Note: the PDK is modified. The flow below ran on ASAP7 with modified .lib files, in which the cells' delays, pin capacitances and power were randomly rescaled. The results are therefore not those of the original ASAP7. The other PDK files (.lef, .gds, wire RC) are unchanged.

File: src/rtl/gpu_bus_bridge.sv
// CPU-side register front end for the GPU memories: synchronizes the cs_clock strobe,
// decodes pointer/control/data registers and drains queued data writes into memory strobes.
`timescale 1ns/1ps
module gpu_bus_bridge #(
  parameter int FIFO_DEPTH = 16,
  parameter int FIFO_AW    = 4
) (
  input  logic               CLK100MHz,
  input  logic               rst,
  input  logic [7:0]         data,
  input  logic [2:0]         addr,
  input  logic               rw,
  input  logic               cs_clock,
  input  logic               vga_blank,
  output logic               tile_memory_write_enable,
  output logic [10:0]        tile_memory_write_addr,
  output logic [7:0]         tile_memory_write_data,
  output logic               attribute_memory_write_enable,
  output logic [11:0]        attribute_memory_write_addr,
  output logic [7:0]         attribute_memory_write_data,
  output logic               color_memory_write_enable,
  output logic [3:0]         color_memory_write_addr,
  output logic [7:0]         color_memory_write_data,
  output logic [FIFO_AW:0]   fifo_level,
  output logic               overflow
);

  localparam int ENTRY_W = 22;
  localparam logic [FIFO_AW:0] DEPTH_C = (FIFO_AW + 1)'(FIFO_DEPTH);

  logic               s1_r, s2_r, s3_r;
  logic [2:0]         hold_addr_r;
  logic [7:0]         hold_data_r;
  logic               hold_rw_r;
  logic [11:0]        ptr_r;
  logic [1:0]         target_r;
  logic               autoinc_r;
  logic               blank_only_r;
  logic               overflow_r;
  logic [ENTRY_W-1:0] fifo_mem_r [FIFO_DEPTH];
  logic [FIFO_AW-1:0] wr_idx_r, rd_idx_r;
  logic [FIFO_AW:0]   count_r;

  logic               commit_s, wr_cmd_s, data_wr_s, push_req_s;
  logic               full_s, empty_s, push_s, pop_s, drop_s;
  logic [ENTRY_W-1:0] head_s;
  logic [1:0]         head_tgt_s;
  logic [11:0]        head_ptr_s;
  logic [7:0]         head_data_s;

  // Strobe synchronizer and bus holding registers
  always_ff @(posedge CLK100MHz or posedge rst) begin
    if (rst) begin
      s1_r        <= 1'b0;
      s2_r        <= 1'b0;
      s3_r        <= 1'b0;
      hold_addr_r <= 3'd0;
      hold_data_r <= 8'd0;
      hold_rw_r   <= 1'b0;
    end else begin
      s1_r <= cs_clock;
      s2_r <= s1_r;
      s3_r <= s2_r;
      if (s1_r) begin
        hold_addr_r <= addr;
        hold_data_r <= data;
        hold_rw_r   <= rw;
      end
    end
  end

  // Command decode, FIFO status and drain permission
  always_comb begin
    commit_s   = s3_r & ~s2_r;
    wr_cmd_s   = commit_s & ~hold_rw_r;
    data_wr_s  = wr_cmd_s && (hold_addr_r == 3'd3);
    push_req_s = data_wr_s && (target_r != 2'd3);
    full_s     = (count_r == DEPTH_C);
    empty_s    = (count_r == '0);
    push_s     = push_req_s & ~full_s;
    drop_s     = push_req_s & full_s;
    head_s     = fifo_mem_r[rd_idx_r];
    head_tgt_s  = head_s[21:20];
    head_ptr_s  = head_s[19:8];
    head_data_s = head_s[7:0];
    if (!empty_s && (!blank_only_r || vga_blank)) begin
      pop_s = 1'b1;
    end else begin
      pop_s = 1'b0;
    end
  end

  // Register file: pointer, control and sticky overflow
  always_ff @(posedge CLK100MHz or posedge rst) begin
    if (rst) begin
      ptr_r        <= 12'd0;
      target_r     <= 2'd0;
      autoinc_r    <= 1'b1;
      blank_only_r <= 1'b0;
      overflow_r   <= 1'b0;
    end else begin
      if (wr_cmd_s) begin
        case (hold_addr_r)
          3'd0: ptr_r[7:0]  <= hold_data_r;
          3'd1: ptr_r[11:8] <= hold_data_r[3:0];
          3'd2: begin
            target_r     <= hold_data_r[1:0];
            autoinc_r    <= hold_data_r[2];
            blank_only_r <= hold_data_r[3];
            if (hold_data_r[7]) overflow_r <= 1'b0;
          end
          // Pointer advances even for discarded or dropped writes to keep CPU streams aligned
          3'd3: if (autoinc_r) ptr_r <= ptr_r + 12'd1;
          default: ;
        endcase
      end
      if (drop_s) overflow_r <= 1'b1;
    end
  end

  // FIFO storage; contents need no reset since the indices and count gate all reads
  always_ff @(posedge CLK100MHz) begin
    if (push_s) fifo_mem_r[wr_idx_r] <= {target_r, ptr_r, hold_data_r};
  end

  // FIFO indices and occupancy
  always_ff @(posedge CLK100MHz or posedge rst) begin
    if (rst) begin
      wr_idx_r <= '0;
      rd_idx_r <= '0;
      count_r  <= '0;
    end else begin
      if (push_s) wr_idx_r <= wr_idx_r + 1'b1;
      if (pop_s)  rd_idx_r <= rd_idx_r + 1'b1;
      case ({push_s, pop_s})
        2'b10:   count_r <= count_r + 1'b1;
        2'b01:   count_r <= count_r - 1'b1;
        default: count_r <= count_r;
      endcase
    end
  end

  // Memory write strobes; address/data hold their last value when idle
  always_ff @(posedge CLK100MHz or posedge rst) begin
    if (rst) begin
      tile_memory_write_enable      <= 1'b0;
      tile_memory_write_addr        <= 11'd0;
      tile_memory_write_data        <= 8'd0;
      attribute_memory_write_enable <= 1'b0;
      attribute_memory_write_addr   <= 12'd0;
      attribute_memory_write_data   <= 8'd0;
      color_memory_write_enable     <= 1'b0;
      color_memory_write_addr       <= 4'd0;
      color_memory_write_data       <= 8'd0;
    end else begin
      tile_memory_write_enable      <= pop_s && (head_tgt_s == 2'd0);
      attribute_memory_write_enable <= pop_s && (head_tgt_s == 2'd1);
      color_memory_write_enable     <= pop_s && (head_tgt_s == 2'd2);
      if (pop_s) begin
        case (head_tgt_s)
          2'd0: begin
            tile_memory_write_addr <= head_ptr_s[10:0];
            tile_memory_write_data <= head_data_s;
          end
          2'd1: begin
            attribute_memory_write_addr <= head_ptr_s;
            attribute_memory_write_data <= head_data_s;
          end
          2'd2: begin
            color_memory_write_addr <= head_ptr_s[3:0];
            color_memory_write_data <= head_data_s;
          end
          default: ;
        endcase
      end
    end
  end

  assign fifo_level = count_r;
  assign overflow   = overflow_r;

endmodule

File: config.mk
export PLATFORM = asap7
export DESIGN_NAME = gpu_bus_bridge
export DESIGN_NICKNAME = d
export VERILOG_FILES = /design/src/rtl/gpu_bus_bridge.sv
export SDC_FILE = /design/constraint.sdc
export NUM_CORES = 1
export LEC_CHECK = 0
export BUFFER_PORTS_ARGS = -buffer_cell BUFx2_ASAP7_75t_R
export CORE_ASPECT_RATIO = 0.7
export CORE_MARGIN = 1
export CORE_UTILIZATION = 65
export CORNER = TC
export CTS_BUF_LIST = BUFx8_ASAP7_75t_R
export DETAILED_ROUTE_END_ITERATION = 6
export PLACE_DENSITY_LB_ADDON = 0.1
export SYNTH_ARGS = -nofsm -noshare
export SYNTH_HDL_FRONTEND = slang
export SYNTH_SLANG_ARGS = --single-unit
export TC_NLDM_LIB_FILES = /design/modified/asap7sc7p5t_AO_RVT_TT_nldm_211120.lib /design/modified/asap7sc7p5t_INVBUF_RVT_TT_nldm_220122.lib /design/modified/asap7sc7p5t_OA_RVT_TT_nldm_211120.lib /design/modified/asap7sc7p5t_SIMPLE_RVT_TT_nldm_211120.lib /design/modified/asap7sc7p5t_SEQ_RVT_TT_nldm_220123.lib
File: constraint.sdc
# times in ps, capacitances in fF
create_clock -name CLK100MHz -period 500 [get_ports CLK100MHz]
set_clock_uncertainty 5 [all_clocks]
set_input_delay 100 -clock CLK100MHz [delete_from_list [all_inputs] [get_ports CLK100MHz]]
set_output_delay 100 -clock CLK100MHz [all_outputs]
set_load 1 [all_outputs]
File: asap7_excerpts/config.mk
# Excerpt of asap7/config.mk
# The design's config.mk overrides what is set with ?=.
export DONT_USE_CELLS          = *x1p*_ASAP7* *xp*_ASAP7*
export DONT_USE_CELLS          += SDF* ICG*
export MIN_ROUTING_LAYER       ?= M2
export MIN_CLK_ROUTING_LAYER   ?= M4
export MAX_ROUTING_LAYER       ?= M7
File: asap7_excerpts/tech.lef
# Excerpt of asap7/lef/asap7_tech_1x_201209.lef
LAYER M1
  TYPE ROUTING ;
  DIRECTION VERTICAL ;
  PITCH 0.036 ;
  WIDTH 0.018 ;
END M1
LAYER M2
  TYPE ROUTING ;
  DIRECTION HORIZONTAL ;
  WIDTH 0.018 ;
  PITCH 0.045 0.036 ;
END M2
LAYER M3
  TYPE ROUTING ;
  DIRECTION VERTICAL ;
  PITCH 0.036 ;
  WIDTH 0.018 ;
END M3
LAYER M4
  TYPE ROUTING ;
  DIRECTION HORIZONTAL ;
  PITCH 0.048 ;
  WIDTH 0.024 ;
END M4
LAYER M5
  TYPE ROUTING ;
  DIRECTION VERTICAL ;
  PITCH 0.048 ;
  WIDTH 0.024 ;
END M5
LAYER M6
  TYPE ROUTING ;
  DIRECTION HORIZONTAL ;
  PITCH 0.064 ;
  WIDTH 0.032 ;
END M6
LAYER M7
  TYPE ROUTING ;
  DIRECTION VERTICAL ;
  PITCH 0.064 ;
  WIDTH 0.032 ;
  TYPE ROUTING ;
  DIRECTION VERTICAL ;
END M7
# Excerpt of asap7/lef/asap7sc7p5t_28_R_1x_220121a.lef
SITE asap7sc7p5t
  CLASS CORE ;
  SIZE 0.054 BY 0.270 ;
END asap7sc7p5t
File: asap7_excerpts/setRC.tcl
# Excerpt of asap7/setRC.tcl
# kohm/um and fF/um, for estimates until the routed wires are extracted.
set_layer_rc -layer M2 -resistance 4.62311E-02 -capacitance 1.84542E-01
set_layer_rc -layer M3 -resistance 3.63251E-02 -capacitance 1.53955E-01
set_layer_rc -layer M4 -resistance 2.03083E-02 -capacitance 1.89434E-01
set_layer_rc -layer M5 -resistance 1.93005E-02 -capacitance 1.71593E-01
set_layer_rc -layer M6 -resistance 1.18619E-02 -capacitance 1.76146E-01
set_layer_rc -layer M7 -resistance 1.25311E-02 -capacitance 1.47030E-01
set_wire_rc -signal -resistance 3.23151E-02 -capacitance 1.73323E-01
set_wire_rc -clock -resistance 5.13971E-02 -capacitance 1.44549E-01
File: asap7_excerpts/modified/cells.lib
/* modified .lib (not the original values) */
/* Excerpt of the modified library that the flow read. Cells: for some kinds of gate, the type with
   the most instances after synthesis of the first run. Some cells of the worst setup path after
   layout of the first run are included. Some of that path's arcs have their delay table, with only
   the index points near the path's slews and loads. Of an arc's conditions, only those that set its
   delay on the path are kept. Further tables are examples, with their first few index points only.
   Units and nominal conditions, the same in each file, are given once. Other cells, attributes and
   tables are omitted. */
/* /design/modified/asap7sc7p5t_AO_RVT_TT_nldm_211120.lib (modified) */
library (asap7sc7p5t_AO_RVT_TT_nldm_211120) {
  delay_model : table_lookup;
  capacitive_load_unit (1,ff);
  leakage_power_unit : "1pW";
  time_unit : "1ps";
  voltage_unit : "1V";
  nom_voltage : 0.7;
  lu_table_template (delay_template_7x7_x1) {
    variable_1 : input_net_transition;
    variable_2 : total_output_net_capacitance;
  }
  cell (AO21x1_ASAP7_75t_R) {
    area : 0.08748;
    leakage_power () {
      value : 189.279;
    }
    pin (Y) {
      direction : output;
      function : "(A1 * A2) + (B)";
    }
    pin (A1) {
      direction : input;
      capacitance : 0.522663;
    }
    pin (A2) {
      direction : input;
      capacitance : 0.535819;
    }
    pin (B) {
      direction : input;
      capacitance : 0.536493;
    }
  }
  cell (AOI21x1_ASAP7_75t_R) {
    area : 0.11664;
    pin (Y) {
      direction : output;
      function : "(!A1 * !B) + (!A2 * !B)";
      timing () {
        related_pin : "B";
        timing_sense : negative_unate;
        timing_type : combinational;
        when : "(A1 * !A2)";
        cell_rise (delay_template_7x7_x1) {
          index_1 ("10, 20, 40");
          index_2 ("0.36, 0.72");
          values ( \
            "7.11024, 8.11033", \
            "9.0232, 10.2676", \
            "11.6179, 13.2273" \
          );
        }
      }
    }
    pin (A1) {
      direction : input;
      capacitance : 1.04577;
    }
    pin (A2) {
      direction : input;
      capacitance : 0.905492;
    }
    pin (B) {
      direction : input;
      capacitance : 1.06631;
    }
  }
}
/* /design/modified/asap7sc7p5t_INVBUF_RVT_TT_nldm_220122.lib (modified) */
library (asap7sc7p5t_INVBUF_RVT_TT_nldm_211120) {
  lu_table_template (delay_template_7x7_x1) {
    variable_1 : input_net_transition;
    variable_2 : total_output_net_capacitance;
  }
  cell (BUFx2_ASAP7_75t_R) {
    area : 0.0729;
    leakage_power () {
      value : 196.453;
    }
    pin (Y) {
      direction : output;
      function : "A";
    }
    pin (A) {
      direction : input;
      capacitance : 0.427423;
    }
  }
  cell (BUFx3_ASAP7_75t_R) {
    area : 0.08748;
    pin (Y) {
      direction : output;
      function : "A";
      timing () {
        related_pin : "A";
        timing_sense : positive_unate;
        timing_type : combinational;
        cell_rise (delay_template_7x7_x1) {
          index_1 ("80, 160, 320");
          index_2 ("11.52, 23.04, 46.08");
          values ( \
            "43.6657, 57.8146, 85.8436", \
            "52.7038, 66.8041, 94.932", \
            "64.6242, 78.6283, 106.591" \
          );
        }
      }
    }
    pin (A) {
      direction : input;
      capacitance : 0.503672;
    }
  }
  cell (INVx1_ASAP7_75t_R) {
    area : 0.04374;
    leakage_power () {
      value : 52.6936;
    }
    pin (Y) {
      direction : output;
      function : "!A";
      timing () {
        related_pin : "A";
        timing_sense : negative_unate;
        timing_type : combinational;
        cell_rise (delay_template_7x7_x1) {
          index_1 ("5, 10, 20");
          index_2 ("0.72, 1.44");
          values ( \
            "5.59479, 7.97141", \
            "7.04648, 9.40888", \
            "9.39049, 12.3676" \
          );
        }
      }
    }
    pin (A) {
      direction : input;
      capacitance : 0.582732;
    }
  }
}
/* /design/modified/asap7sc7p5t_OA_RVT_TT_nldm_211120.lib (modified) */
library (asap7sc7p5t_OA_RVT_TT_nldm_211120) {
  lu_table_template (delay_template_7x7_x1) {
    variable_1 : input_net_transition;
    variable_2 : total_output_net_capacitance;
  }
  power_lut_template (power_template_7x7_x1) {
    variable_1 : input_transition_time;
    variable_2 : total_output_net_capacitance;
  }
  cell (OA211x2_ASAP7_75t_R) {
    area : 0.11664;
    pin (Y) {
      direction : output;
      function : "(A1 * B * C) + (A2 * B * C)";
      timing () {
        related_pin : "B";
        timing_sense : positive_unate;
        timing_type : combinational;
        when : "(A1 * A2 * C)";
        cell_fall (delay_template_7x7_x1) {
          index_1 ("5, 10");
          index_2 ("1.44, 2.88");
          values ( \
            "29.1247, 32.4523", \
            "30.5734, 33.9288" \
          );
        }
      }
    }
    pin (A1) {
      direction : input;
      capacitance : 0.351426;
    }
    pin (A2) {
      direction : input;
      capacitance : 0.372174;
    }
    pin (B) {
      direction : input;
      capacitance : 0.283545;
    }
    pin (C) {
      direction : input;
      capacitance : 0.291207;
    }
  }
  cell (OA21x2_ASAP7_75t_R) {
    area : 0.10206;
    leakage_power () {
      value : 224.056;
    }
    pin (Y) {
      direction : output;
      function : "(A1 * B) + (A2 * B)";
      internal_power () {
        related_pin : "B";
        when : "(!A1 * A2)";
        rise_power (power_template_7x7_x1) {
          index_1 ("5, 10, 20");
          index_2 ("1.44, 2.88, 5.76");
          values ( \
            "0.193944, 0.203316, 0.212825", \
            "0.189809, 0.198899, 0.208651", \
            "0.185137, 0.189345, 0.199937" \
          );
        }
      }
    }
    pin (A1) {
      direction : input;
      capacitance : 0.399372;
    }
    pin (A2) {
      direction : input;
      capacitance : 0.421122;
    }
    pin (B) {
      direction : input;
      capacitance : 0.412311;
    }
  }
}
/* /design/modified/asap7sc7p5t_SIMPLE_RVT_TT_nldm_211120.lib (modified) */
library (asap7sc7p5t_SIMPLE_RVT_TT_nldm_211120) {
  lu_table_template (delay_template_7x7_x1) {
    variable_1 : input_net_transition;
    variable_2 : total_output_net_capacitance;
  }
  power_lut_template (power_template_7x7_x1) {
    variable_1 : input_transition_time;
    variable_2 : total_output_net_capacitance;
  }
  cell (AND2x2_ASAP7_75t_R) {
    area : 0.08748;
    leakage_power () {
      value : 133.31;
    }
    pin (Y) {
      direction : output;
      function : "(A * B)";
      timing () {
        related_pin : "B";
        timing_sense : positive_unate;
        timing_type : combinational;
        cell_fall (delay_template_7x7_x1) {
          index_1 ("40, 80, 160, 320");
          index_2 ("1.44, 2.88");
          values ( \
            "29.9076, 33.0104", \
            "38.7337, 42.0391", \
            "51.1235, 54.8191", \
            "68.3986, 72.6564" \
          );
        }
      }
    }
    pin (A) {
      direction : input;
      capacitance : 0.376994;
    }
    pin (B) {
      direction : input;
      capacitance : 0.410531;
    }
  }
  cell (FAx1_ASAP7_75t_R) {
    area : 0.20412;
    leakage_power () {
      value : 333.137;
    }
    pin (CON) {
      direction : output;
      function : "(!A * !B) + (!A * !CI) + (!B * !CI)";
      timing () {
        related_pin : "A";
        timing_sense : negative_unate;
        timing_type : combinational;
        cell_rise (delay_template_7x7_x1) {
          index_1 ("5, 10");
          index_2 ("0.72, 1.44");
          values ( \
            "11.0747, 14.3234", \
            "11.9972, 15.2769" \
          );
        }
      }
    }
    pin (SN) {
      direction : output;
      function : "(A * B * !CI) + (A * !B * CI) + (!A * B * CI) + (!A * !B * !CI)";
    }
    pin (A) {
      direction : input;
      capacitance : 1.31541;
    }
    pin (B) {
      direction : input;
      capacitance : 1.43763;
    }
    pin (CI) {
      direction : input;
      capacitance : 1.07601;
    }
  }
  cell (NAND2x1_ASAP7_75t_R) {
    area : 0.08748;
    leakage_power () {
      value : 102.184;
    }
    pin (Y) {
      direction : output;
      function : "(!A) + (!B)";
      timing () {
        related_pin : "B";
        timing_sense : negative_unate;
        timing_type : combinational;
        cell_fall (delay_template_7x7_x1) {
          index_1 ("20, 40, 80");
          index_2 ("0.72, 1.44, 2.88");
          values ( \
            "5.21006, 6.68549, 9.05031", \
            "6.58089, 8.61859, 11.8152", \
            "8.15036, 10.9078, 15.3104" \
          );
        }
      }
      internal_power () {
        related_pin : "B";
        rise_power (power_template_7x7_x1) {
          index_1 ("5, 10, 20");
          index_2 ("0.72, 1.44");
          values ( \
            "0.358706, 0.372975", \
            "0.344594, 0.355774", \
            "0.330634, 0.33914" \
          );
        }
      }
    }
    pin (A) {
      direction : input;
      capacitance : 0.712932;
    }
    pin (B) {
      direction : input;
      capacitance : 0.713038;
    }
  }
  cell (NOR2x1_ASAP7_75t_R) {
    area : 0.08748;
    leakage_power () {
      value : 71.3946;
    }
    pin (Y) {
      direction : output;
      function : "(!A * !B)";
      timing () {
        related_pin : "A";
        timing_sense : negative_unate;
        timing_type : combinational;
        cell_rise (delay_template_7x7_x1) {
          index_1 ("5, 10, 20");
          index_2 ("0.72, 1.44");
          values ( \
            "6.83716, 8.90402", \
            "7.94484, 10.028", \
            "9.70351, 12.0216" \
          );
        }
      }
    }
    pin (A) {
      direction : input;
      capacitance : 0.89121;
    }
    pin (B) {
      direction : input;
      capacitance : 0.90529;
    }
  }
  cell (OR3x1_ASAP7_75t_R) {
    area : 0.08748;
    leakage_power () {
      value : 147.192;
    }
    pin (Y) {
      direction : output;
      function : "(A) + (B) + (C)";
      timing () {
        related_pin : "C";
        timing_sense : positive_unate;
        timing_type : combinational;
        cell_fall (delay_template_7x7_x1) {
          index_1 ("10, 20, 40, 80");
          index_2 ("11.52, 23.04");
          values ( \
            "53.7348, 83.3268", \
            "55.3877, 84.9724", \
            "58.3699, 87.9389", \
            "63.0531, 92.671" \
          );
        }
      }
    }
    pin (A) {
      direction : input;
      capacitance : 0.490952;
    }
    pin (B) {
      direction : input;
      capacitance : 0.459041;
    }
    pin (C) {
      direction : input;
      capacitance : 0.459279;
    }
  }
  cell (TIEHIx1_ASAP7_75t_R) {
    area : 0.04374;
    leakage_power () {
      value : 0.701466;
    }
    pin (H) {
      direction : output;
      function : "1";
    }
  }
  cell (XNOR2x2_ASAP7_75t_R) {
    area : 0.16038;
    leakage_power () {
      value : 342.979;
    }
    pin (Y) {
      direction : output;
      function : "(A * B) + (!A * !B)";
      timing () {
        related_pin : "A";
        timing_sense : positive_unate;
        timing_type : combinational;
        when : "B";
        cell_rise (delay_template_7x7_x1) {
          index_1 ("5, 10, 20");
          index_2 ("1.44, 2.88");
          values ( \
            "13.8533, 16.1913", \
            "14.5838, 16.9214", \
            "16.006, 18.3359" \
          );
        }
      }
    }
    pin (A) {
      direction : input;
      capacitance : 0.671132;
    }
    pin (B) {
      direction : input;
      capacitance : 0.64884;
    }
  }
}
/* /design/modified/asap7sc7p5t_SEQ_RVT_TT_nldm_220123.lib (modified) */
library (asap7sc7p5t_SEQ_RVT_TT_nldm_220123) {
  lu_table_template (delay_template_7x7) {
    variable_1 : input_net_transition;
    variable_2 : total_output_net_capacitance;
  }
  power_lut_template (passive_power_template_7x1) {
    variable_1 : input_transition_time;
  }
  cell (DFFASRHQNx1_ASAP7_75t_R) {
    area : 0.37908;
    pin (QN) {
      direction : output;
      function : "IQN";
      timing () {
        related_pin : "CLK";
        timing_sense : non_unate;
        timing_type : rising_edge;
        cell_rise (delay_template_7x7) {
          index_1 ("5, 10, 20");
          index_2 ("5.76, 11.52");
          values ( \
            "58.5404, 76.5064", \
            "59.8204, 77.7866", \
            "62.3058, 80.287" \
          );
        }
      }
    }
    pin (CLK) {
      direction : input;
      capacitance : 0.398093;
    }
    pin (D) {
      direction : input;
      capacitance : 0.483044;
    }
    pin (RESETN) {
      direction : input;
      capacitance : 0.636219;
    }
    pin (SETN) {
      direction : input;
      capacitance : 0.928327;
    }
    ff (IQN,IQNN) {
      clear : "!SETN";
      clocked_on : "CLK";
      next_state : "!D";
      preset : "!RESETN";
    }
  }
  cell (DFFHQNx1_ASAP7_75t_R) {
    area : 0.2916;
    leakage_power () {
      value : 319.334;
    }
    pin (QN) {
      direction : output;
      function : "IQN";
    }
    pin (CLK) {
      direction : input;
      capacitance : 0.408273;
      internal_power () {
        when : "(!D * !QN)";
        fall_power (passive_power_template_7x1) {
          index_1 ("5, 10, 20");
          values ( \
            "0.625482, 0.621741, 0.615312" \
          );
        }
      }
    }
    pin (D) {
      direction : input;
      capacitance : 0.480587;
    }
    ff (IQN,IQNN) {
      clocked_on : "CLK";
      next_state : "!D";
    }
  }
}
Results with the modified .lib:
# ---- Use of the excerpt's cells after synthesis of the first run
# cell_type n area_um2
set synth_cell_usage {}
lappend synth_cell_usage {BUFx2 416 30.326}
lappend synth_cell_usage {NAND2x1 370 32.368}
lappend synth_cell_usage {DFFHQNx1 352 102.643}
lappend synth_cell_usage {OA21x2 308 31.434}
lappend synth_cell_usage {INVx1 250 10.935}
lappend synth_cell_usage {OA211x2 164 19.129}
lappend synth_cell_usage {AO21x1 140 12.247}
lappend synth_cell_usage {AOI21x1 134 15.630}
lappend synth_cell_usage {AND2x2 128 11.197}
lappend synth_cell_usage {DFFASRHQNx1 99 37.529}
lappend synth_cell_usage {OR3x1 69 6.036}
lappend synth_cell_usage {BUFx3 67 5.861}
lappend synth_cell_usage {NOR2x1 40 3.499}
lappend synth_cell_usage {XNOR2x2 10 1.604}
lappend synth_cell_usage {FAx1 2 0.408}
lappend synth_cell_usage {TIEHIx1 1 0.044}
lappend synth_cell_usage {{types not in the excerpt (18)} 149 15.615}
lappend synth_cell_usage {total 2699 336.506}

# ---- Worst setup path after layout of the first run, arc by arc
# Loads are pin plus wire capacitance. Wire resistance can move a delay away from a plain table lookup.
dict set report layout_launch {
  kind {register to register}
  launch_clock_arrival_ps 78.8
}
# cell_type pins edge_in_out wire_delay_in_ps input_transition_ps load_cap_fF arc_delay_ps
set layout_arcs {}
lappend layout_arcs {DFFASRHQNx1 {CLK to QN} {rise to rise} 0.0 13.4 11.32 77.3}
lappend layout_arcs {BUFx3 {A to Y} {rise to rise} 1.5 84.6 16.67 47.1}
lappend layout_arcs {NAND2x1 {B to Y} {rise to fall} 0.8 54.8 0.34 6.0}
lappend layout_arcs {OA211x2 {B to Y} {fall to fall} 0.0 7.2 2.02 31.0}
lappend layout_arcs {AO21x1 {B to Y} {fall to fall} 0.3 14.7 0.60 15.7}
lappend layout_arcs {OA33x2 {A2 to Y} {fall to fall} 0.1 6.2 4.90 40.5}
lappend layout_arcs {OR3x1 {C to Y} {fall to fall} 1.4 26.9 21.81 79.0}
lappend layout_arcs {AND2x2 {B to Y} {fall to fall} 5.0 131.8 1.11 45.9}
lappend layout_arcs {AOI21x1 {B to Y} {fall to rise} 0.1 12.9 0.59 8.3}
dict set report layout_path_end {
  t_arrival_ps 438.9
  t_required_ps 556.9
  path_slack_ps 117.9
}

Results with the modified .lib:
==> summary.md, run 1 <==
| Metric | Value |
|---|---|
| Clock transition at path regs | between 10 and 15 ps |
| Max_cap viols | 0 |
| Compound-Gate Fraction of Synth Area | between 20% and 30% |
| Mapped Area | roughly 340 um^2 |
| Slew @ Worst Pin | 181 ps |
| Final setup vio count | 0 |
| Worst Setup Path Type | reg2reg |
| M3 WL | 3.05 mm |
| Clock Latency Late Sink | just under 80 ps |
| RSZ-0062 raised after global routing | no |
| Max Clock Freq | between 2000 and 3000 MHz |
| Clock power frac | approximately 22% |
| Die width | approximately 29 um |
| Avg Cell Area, Syn | 0.125 um^2 |
| DRC | 0 |
| Cell count after synthesis | ~2700 |
| DR WL/cell | roughly 2.5 um |
| Global-route wire length before repair | between 10 and 15 mm |
| Main combinational cell family by area after synthesis | compound AO/OA/AOI/OAI gates |
| I/O pins | 76 |
| Period utilization | approximately 76% |
| Post-synthesis sequential area ratio | between 40% and 50% |
| Internal | about 2900 uW |
| # rows | 70 |
| Max-slew violations | 0 |
| Main flop type after synthesis | DFFHQNx1 |
| P_sw | approximately 1200 uW |
| PD cells | 12400 mW/mm^2 |
| DR iter-0 viols | 430 |
| Post-synthesis simple-gate area fraction | between 10% and 20% |
| Core area | a little over 500 um^2 |
| Arrival @ worst endpoint | between 400 and 500 ps |
| YS warnings | 1 |
| Status | finished, final reports clean |
| H-tree levels | 2 |
| Post-DRT Antenna Nets | 0 |
| Routed vias/inst | roughly 8 |
| Top cells by area, synth | DFFHQNx1 (31%), DFFASRHQNx1 (11%), NAND2x1 (9.6%) |
| Yosys top cell by area | DFFHQNx1 |
| Design area | about 330 um^2 |
| Total CTS buffers | 56 |
| Via count | 21400 |
| Worst rel slew slack | 43.6% |
| Clock Tree Buf Depth | 3 |
| Top cell type's share of synthesized area | approximately 31% |
| GPL Wtd Cong | 0.589 |
| Max VDD drop | between 6000 and 7000 uV |
| Max FO, Critical Path | 26 |
| Switching part of the total | 29.7% |
| Synth cell count leaders | BUFx2 (416), NAND2x1 (370), DFFHQNx1 (352) |
| DR WL M4 | 815 um |
| Req. time, crit path | ~560 ps |
| Final net count | ~2500 |
| Routed M2 length | approximately 2.8 mm |
| CTS root buffer | BUFx8 |
| TritonRoute pass-1 iters | 4 |
| Comb power frac | 41.1% |
| Adder-Cell Fraction of Synth Area | 0.121% |
| Final hold violations | 0 |
| Startpoint Class | flip-flop |
| Static leakage | around 0.39 uW |
| CTS Sinks | approximately 450 |
| Vias in the first global route | about 19000 |
| Sequential share of power | roughly 37% |
| FF+latch count, synth | between 400 and 500 |
| Yosys cell types | 34 |
| Final setup margin | 118 ps |
| Final wirelength | approximately 6.8 mm |
| FFs w/ async S/R, synth | between 20% and 30% |
| # hold bufs at CTS | 0 |
| Overflow after GRT | 0 |
| CP Capture Type | flip-flop |
| Share of cells above drive strength 1 | around a third |
| Post-CTS setup buffers | 0 |
| Worst hold-check path type | in2reg |
| PostCTS Resize Cnt | 0 |
| Overall global routing resource usage | 13.1% |
| Placed cell areas | around 320 um^2 |
| Die ar. | 614 um^2 |
| Die H | between 20 and 25 um |
| CTS tree | done |
| Port bufs | 75 |
| Power, Total | ~4100 uW |
| Largest net degree at the start of global routing | 114 |
| DP HPWL | 4.33 mm |
| ANT cells | 0 |
| Xor/xnor share of the synthesized area | less than 1% |
| Tmin final | about 380 ps |
| Pre-CTS WS | roughly 120 ps |
| Most common cell in the netlist | BUFx2 |
| Area growth, synth to finish | -1.93% |
| Initial core utilization | 65.5% |
| TNS Setup | 0 ps |
-- critical path, cell delays in order, from the launching register on --
cell         delay, ps
DFFASRHQNx1         77
BUFx3               47
NAND2x1              6
OA211x2             31
AO21x1              16
OA33x2              41
OR3x1               79
AND2x2              46
AOI21x1              8
-- through the flow --
step	util, %	hold slack, ps	std cells
global placement	61.6	31.0	2579
finish	64.3	22.3	2682
floorplan	-	29.5	2797
CTS	64.3	17.4	2682
global route	64.3	15.2	2682
detailed placement	61.6	31.5	2579
-- final cells by class --
type                            count  area (um^2)
Clock buffer                       70         12.2
Clock inverter                     33         1.46
Fill cell                        2709          183
Inverter                          251         11.0
Multi-Input combinational cell   1505          148
Sequential cell                   451          140
Tap cell                          176         5.13
Tie cell                           99         4.33
Timing Repair Buffer               97         7.68
-- state kept, by name (all words and copies together) (netlist names), 2 cells and up --
signal and count:
hold_data_r 8, color_memory_write_data 8, attribute_memory_write_addr 12, rd_idx_r 4
attribute_memory_write_data 8, target_r 2, color_memory_write_addr 4, hold_addr_r 3
tile_memory_write_addr 11, fifo_level 5, ptr_r 12, tile_memory_write_data 8
wr_idx_r 4, fifo_mem_r 352
-- cell usage in the layout (no fill, tap or decap), types with 2 or more instances in the layout --
| master | count |
|---|---|
| AND3x1 | 70 |
| OA21x2 | 308 |
| NOR2x1 | 40 |
| INVx1 | 281 |
| OR3x1 | 69 |
| BUFx2 | 75 |
| AO22x1 | 5 |
| FAx1 | 2 |
| BUFx3 | 17 |
| DFFASRHQNx1 | 99 |
| AO21x1 | 140 |
| AOI21x1 | 134 |
| AND2x4 | 3 |
| NAND2x1 | 370 |
| DFFHQNx1 | 352 |
| OR2x2 | 13 |
| AND2x2 | 128 |
| BUFx6f | 5 |
| INVx2 | 2 |
| AND4x1 | 3 |
| NAND3x1 | 2 |
| OA211x2 | 164 |
| BUFx8 | 70 |
| XNOR2x2 | 10 |
| AOI22x1 | 5 |
| OR4x1 | 11 |
| OAI21x1 | 20 |
| OAI22x1 | 3 |
| TIEHIx1 | 99 |
-- final timing paths --
check                       startpoint                         to  slack, ps  depth (start not counted)
min in group asynchronous          rst             hold_data_r[2]         64                          2
max reg2reg                rd_idx_r[1]  tile_memory_write_data[3]        118                          8
max in group asynchronous          rst  tile_memory_write_data[2]        320                          3
min reg2reg                       s2_r                       s3_r         31                          1
max                        rd_idx_r[1]  tile_memory_write_data[3]        118                          8
min                           cs_clock                       s1_r         22                          1
-- routing by layer --
layer	GRT usage [%]	part of all wire (%)	up-vias
M1	-	-	7956
M6	0	0	0
M4	3.67	12	137
M2	33.6	41	11900
M7	0	0	-
M3	24.6	45	1386
M5	2.24	2.0	0
-- cells by family (layout without fill, tap and decap cells) --
| group | Yosys count | in the layout |
|---|---|---|
| flip-flops | 451 | 451 |
| AND/OR/NAND/NOR | 710 | 710 |
| buffers and inverters | 742 | 451 |
| XOR/XNOR | 10 | 10 |
| AO/OA/AOI/OAI | 783 | 783 |
| other | 1 | 99 |
| adder cells (fa/ha/maj) | 2 | 2 |
-- power by group through the flow --
stage / Combinational (uW) / Clock, uW / Sequential (uW)
after floorplan: 1640 / 0 / 1510
after global placement: 1650 / 0 / 1550
after detailed placement: 1670 / 0 / 1550
after CTS: 1670 / 892 / 1520
after global routing: 1750 / 931 / 1530
final: 1680 / 889 / 1520
Note: power is estimated with default switching activity, not from simulation.
==> inputs of run 2 (changes only) <==
Settings changed: CORE_UTILIZATION 65 to 58.
Clock period 500 ps to 320 ps, I/O delays scaled along.
Results with the modified .lib:
==> run 2 against run 1 <==
Against the previous run:
- routed wire length up 7.7%
- register-to-register slack worse by 100 ps
- sequential cell count did not move
- cell count increased by 2.8%
- non-clock buffer count is 65 higher
- critical path depth down 1
- clock-buffer cell count shrank 1
- sequential power rose by 55%
- highest routed layer is now M6
==> summary.md, run 2 (same netlist as run 1, synthesis figures left out) <==
| Metric | Value |
|---|---|
| M4 Resource Use GR | 3.41% (-0.26 points) |
| Total CTS buffers | 57 (+1.8%) |
| Die H | 22.2 um (+5.3%) |
| Top reg by flops | fifo_mem_r |
| Sequential share of power | 36.0% (-1.2 points) |
| RR Endpoint | attribute_memory_write_addr[4] |
| Max_cap viols | 0 (unchanged) |
| Worst Setup Path Type | reg2reg |
| Max FO, Critical Path | 62 (+140%) |
| Routed vias/inst | 7.91 (-0.64%) |
| CP Capture Type | flip-flop |
| Core area | 574 um^2 (+12%) |
| # rows | 74 (+5.7%) |
| CTS root buffer | BUFx8 |
| P_sw | 1960 uW (+62%) |
| Worst hold-check path type | in2reg |
| Via count | 21800 (+2.2%) |
| Overall global routing resource usage | 12.7% (-0.42 points) |
| Overflow after GRT | 0 (unchanged) |
| Reg2reg start | rd_idx_r[0] |
| # hold bufs at CTS | 15 (+15) |
| Setup slack, reg-to-reg | 16 ps (-102 ps) |
| Global-route wire length before repair | 10.9 mm (+6.4%) |
| Max VDD drop | 6060 uV (-3.3%) |
| Tmin final | 304 ps (-78.3 ps) |
| TritonRoute pass-1 iters | 4 (unchanged) |
| DR iter-0 viols | 500 (+16%) |
| CTS Sinks | 451 (unchanged) |
| Area growth, synth to finish | 0.108% |
| M2 usage | 33.5% (-0.099 points) |
| ANT cells | 0 (unchanged) |
| GR Util M3 | 23.2% (-1.4 points) |
| TNS Setup | 0 ps (unchanged) |
| Req. time, crit path | 387 ps (-170 ps) |
| Vias in the first global route | 19100 (+1.5%) |
| Worst rel slew slack | 41.8% (-1.7 points) |
| Hold path endpoint | hold_rw_r |
| H-tree levels | 2 (unchanged) |
| Final Core Density | 58.7% (-5.6 points) |
| Max Clock Freq | 3290 MHz (+26%) |
| Post-DRT Antenna Nets | 0 (unchanged) |
| Clock power frac | 21.4% (-0.3 points) |
| Port bufs | 75 (unchanged) |
| PD cells | 19400 mW/mm^2 (+56%) |
| Largest registers | fifo_mem_r (352), attribute_memory_write_addr (12), ptr_r (12) |
| Period utilization | 94.9% (+19 points) |
| Switching part of the total | 30.1% (+0.38 points) |
| Slew @ Worst Pin | 186 ps (+5.60 ps) |
| Max-slew violations | 0 (unchanged) |
| Busiest grt layer | M2 |
| Die ar. | 682 um^2 (+11%) |
| Final worst hold slack | 11.6 ps (-10.6 ps) |
| CTS tree | done |
| Arrival @ worst endpoint | 371 ps (-68 ps) |
| GPL Wtd Cong | 0.582 (-1.1%) |
| Clock Tree Buf Depth | 3 (unchanged) |
| Comb power frac | 42.6% (+1.5 points) |
| RSZ-0062 raised after global routing | no |
| Final net count | 2545 (+2.7%) |
| Max reg flops | 352 (unchanged) |
| Most common cell after layout, fill and taps aside | NAND2x1 |
| HP Start | rw |
| Min-Delay Path Depth | 3 (+2) |
| Final wirelength | 7.29 mm (+7.7%) |
| Final setup vio count | 0 (unchanged) |
| Most frequent cells in the layout | NAND2x1 (370), DFFHQNx1 (352), OA21x2 (308) |
| DP HPWL | 4.98 mm (+15%) |
| Final hold violations | 0 (unchanged) |
| Worst R2R Path Depth | 7 (-1) |
| Initial core utilization | 58.6% (-6.9 points) |
| Clock Latency Late Sink | 80 ps (about the same) |
| DR WL/cell | 2.64 um (+4.7%) |
| Final setup margin | 16.2 ps (-102 ps) |
| Startpoint Class | flip-flop |
| Static leakage | 0.410 uW (+4.2%) |
| Pre-CTS WS | 26.0 ps (-92.8 ps) |
| Status | finished, final reports clean |
| Die width | 30.8 um (+5.5%) |
| PostCTS Resize Cnt | 0 (unchanged) |
| Clock transition at path regs | 13 ps (about the same) |
| Post-CTS setup buffers | 0 (unchanged) |
| Share of cells above drive strength 1 | 33.7% (+1.8 points) |
| I/O pins | 76 (unchanged) |
| Largest net degree at the start of global routing | 63 (-45%) |
| Internal | 4560 uW (+59%) |
| DRC | 0 (unchanged) |
run 2: cell types whose count changed in the layout (fill, tap and decap cells not counted):
cell	before	now
BUFx3	17	48
BUFx6f	5	24
BUFx8	70	69
INVx2	2	4
INVx5	0	1
BUFx2	75	90
INVx1	281	280
run 2: metal layers:
layer / up-vias / routed length, um
M7: - / 0
M6: 0 / 12
M5: 4 / 129
M4: 137 / 785
M3: 1326 / 3200
M2: 12300 / 3160
M1: 8088 / -
run 2: final cells by class:
cell class / instances / area (um^2)
repair buffers: 162 / 14.3
multi-input cells: 1505 / 148
clock inverters: 35 / 1.63
flip-flops and latches: 451 / 140
tie cells: 99 / 4.33
inverters: 251 / 11.0
clock buffers: 69 / 12.1
well taps: 186 / 5.42
fillers: 3040 / 237
run 2: power groups by stage:
stage,Combinational (uW),Sequential [uW],Clock (uW)
after floorplan,2560,2360,0
after global placement,2750,2400,0
after detailed placement,2770,2400,0
after CTS,2780,2350,1400
after global routing,2900,2360,1460
final,2780,2350,1390
run 2: worst max path at each step:
stage | end | slack (ps) | startpoint | cells after the start
finish | attribute_memory_write_addr[4] | 16 | rd_idx_r[0] | 7
global route | tile_memory_write_addr[9] | 11 | rd_idx_r[2] | 9
CTS | tile_memory_write_data[0] | 21 | rd_idx_r[2] | 9
detailed placement | tile_memory_write_addr[1] | 26 | rd_idx_r[2] | 9
global placement | tile_memory_write_data[3] | 28 | vga_blank | 9
floorplan | autoinc_r | 3 | rst | 1
run 2: through the flow:
step / instance area, um^2 / instances / power [uW]
after floorplan: 341 / 2797 / 4920
after global placement: 322 / 2639 / 5150
after detailed placement: 322 / 2639 / 5170
after CTS: 337 / 2758 / 6530
after global routing: 337 / 2758 / 6720
final: 337 / 2758 / 6530
run 2: critical path, stage by stage, from the launching register on:
cell and delay, ps:
DFFASRHQNx1 55, BUFx6f 31, BUFx6f 32, OA211x2 51
OR3x1 25, AND3x1 28, OR4x1 33, OA21x2 15
==> inputs of run 3 (changes only) <==
Settings changed: CORE_UTILIZATION 58 to 64.
Clock period 320 ps to 330 ps, I/O delays scaled along.
Results with the modified .lib:
==> run 3 against run 2 <==
Against the previous run:
- sequential power fell by 3%
- clock-buffer cell count rose by 3
- combinational power fell by 5%
- sequential cell count did not move
- first-iteration DRC count fell by 5.2%
- routed wire length fell by 5.4%
- clock power barely moved
- non-clock buffer count fell by 6
- critical path type unchanged
- largest cell class unchanged
- largest power group unchanged
==> summary.md, run 3 (same netlist as run 1, synthesis figures left out) <==
| Metric | Value |
|---|---|
| Die ar. | 623 um^2 (-8.7%) |
| Largest net degree at the start of global routing | 90 (+43%) |
| Max VDD drop | 10300 uV (+71%) |
| CTS root buffer | BUFx8 |
| DP HPWL | 4.76 mm (-4.4%) |
| Most common cell after layout, fill and taps aside | NAND2x1 |
| TritonRoute pass-1 iters | 4 (unchanged) |
| Worst hold-check path type | in2reg |
| Clock Latency Late Sink | 79 ps (about the same) |
| Final net count | 2537 (-0.31%) |
| Fillers | 2783 (-8.5%) |
| DR WL/cell | 2.52 um (-4.7%) |
| Overflow after GRT | 0 (unchanged) |
| Final Core Density | 64.9% (+6.2 points) |
| Max reg flops | 352 (unchanged) |
| Routed M2 length | 2.90 mm (-8.4%) |
| Final hold violations | 0 (unchanged) |
| Final wirelength | 6.90 mm (-5.4%) |
| I/O pins | 76 (unchanged) |
| Worst R2R Path Depth | 8 (+1) |
| HP Start | data[1] |
| Most frequent cells in the layout | NAND2x1 (370), DFFHQNx1 (352), OA21x2 (308) |
| M3 WL | 3.07 mm (-4.2%) |
| Slew @ Worst Pin | 172 ps (-14.3 ps) |
| Multi-input gate area | 148 um^2 (unchanged) |
| Via count | 21700 (-0.68%) |
| Max Clock Freq | 3140 MHz (-4.5%) |
| Arrival @ worst endpoint | 384 ps (+13 ps) |
| Worst Setup Path Type | reg2reg |
| CP startpoint | rd_idx_r[0] |
| Clock transition at path regs | 13 ps (about the same) |
| Share of cells above drive strength 1 | 33.7% (-0.038 points) |
| PD cells | 18800 mW/mm^2 (-3.1%) |
| Die width | 29.4 um (-4.5%) |
| Design area | 336 um^2 (-0.26%) |
| DR iter-0 viols | 474 (-5.2%) |
| CTS Sinks | 451 (unchanged) |
| Routed vias/inst | 7.91 (about the same) |
| H-tree levels | 2 (unchanged) |
| # rows | 70 (-5.4%) |
| Final setup vio count | 0 (unchanged) |
| Global-route wire length before repair | 10.5 mm (-3.6%) |
| Largest registers | fifo_mem_r (352), attribute_memory_write_addr (12), ptr_r (12) |
| Die H | 21.2 um (-4.4%) |
| Max_cap viols | 0 (unchanged) |
| Req. time, crit path | 396 ps (+9 ps) |
| TNS Setup | 0 ps (unchanged) |
| GPL Wtd Cong | 0.594 (+2.0%) |
| Status | finished, final reports clean |
| Total CTS buffers | 55 (-3.5%) |
| Area growth, synth to finish | -0.147% |
| Reg2reg start | rd_idx_r[0] |
| Final setup margin | 11.8 ps (-4.40 ps) |
| Register Area | 140 um^2 (unchanged) |
| Period utilization | 96.4% (+1.5 points) |
| Core area | 517 um^2 (-9.9%) |
| RSZ-0062 raised after global routing | no |
| Clock Tree Buf Depth | 3 (unchanged) |
| Max-slew violations | 0 (unchanged) |
| Power, Total | 6310 uW (-3.3%) |
| Tmin final | 318 ps (+14.4 ps) |
| CTS tree | done |
| CP Capture Type | flip-flop |
| Pre-CTS WS | 24.3 ps (-1.66 ps) |
| PostCTS Resize Cnt | 0 (unchanged) |
| Static leakage | 0.409 uW (-0.31%) |
| Startpoint Class | flip-flop |
| Overall global routing resource usage | 13.1% (+0.46 points) |
| Placed cell areas | 321 um^2 (-0.26%) |
| DR WL M4 | 817 um (+4.1%) |
| Top reg by flops | fifo_mem_r |
| Max FO, Critical Path | 61 (-1.6%) |
| Port bufs | 75 (unchanged) |
| Post-CTS setup buffers | 0 (unchanged) |
| Initial core utilization | 65.0% (+6.4 points) |
| DRC | 0 (unchanged) |
| Post-DRT Antenna Nets | 0 (unchanged) |
| Min-Delay Path Depth | 2 (-1) |
| Vias in the first global route | 18800 (-1.3%) |
| ANT cells | 0 (unchanged) |
| Worst rel slew slack | 46.3% (+4.5 points) |
==> run 3: changes by cell type in the layout (fill, tap and decap cells not counted), sizes merged <==
| cell | before | now |
|---|---|---|
| INV | 286 | 280 |
| BUF | 231 | 228 |
==> run 3: cell type report <==
cell class | count | share of cell area [%]
flip-flops and latches | 451 | 41.7
inverters | 251 | 3.28
clock inverters | 29 | 0.391
tie cells | 99 | 1.29
repair buffers | 156 | 4.01
well taps | 176 | 1.53
multi-input cells | 1505 | 44.0
clock buffers | 72 | 3.75
==> run 3: repair_timing <==
| action | CTS | global route |
|---|---|---|
| endpoints found under the hold margin | 6 | 5 |
| hold buffers | 7 | 5 |
| endpoints found under the setup margin | 0 | 0 |
==> run 3: critical path, stage by stage, from the launching register on <==
cell and delay [ps]:
DFFASRHQNx1 58, BUFx3 39, BUFx6f 35, OA211x2 52
OR3x1 22, AND3x1 23, AO21x1 21, OR2x2 19
OA21x2 13
==> run 3: where the power goes <==
part	total, uW	switching [uW]	internal, uW	leakage, uW
clock	1370	514	852	0.0256
sequential	2290	148	2150	0.130
combinational	2650	1200	1450	0.253
==> run 3: final timing paths <==
path,slack [ps],to
setup / recovery,12,color_memory_write_data[0]
hold / removal,5,hold_data_r[1]
setup reg to reg,12,color_memory_write_data[0]
hold reg to reg,31,fifo_mem_r[10][2]
max in group asynchronous,222,attribute_memory_write_addr[5]
min in group asynchronous,9,fifo_level[1]
==> run 3: routing by layer <==
layer	up-vias	track usage, %
M3	1426	23.8
M1	8071	-
M6	0	0
M2	12000	35.2
M7	-	0
M5	2	1.89
M4	137	3.73
==> run 3: through the flow <==
| stage | hold slack, ps | instances |
|---|---|---|
| finish | 5.18 | 2739 |
| CTS | 0.343 | 2734 |
| global placement | 31.1 | 2626 |
| floorplan | 29.5 | 2797 |
| detailed placement | 31.7 | 2626 |
| global route | 0.612 | 2739 |
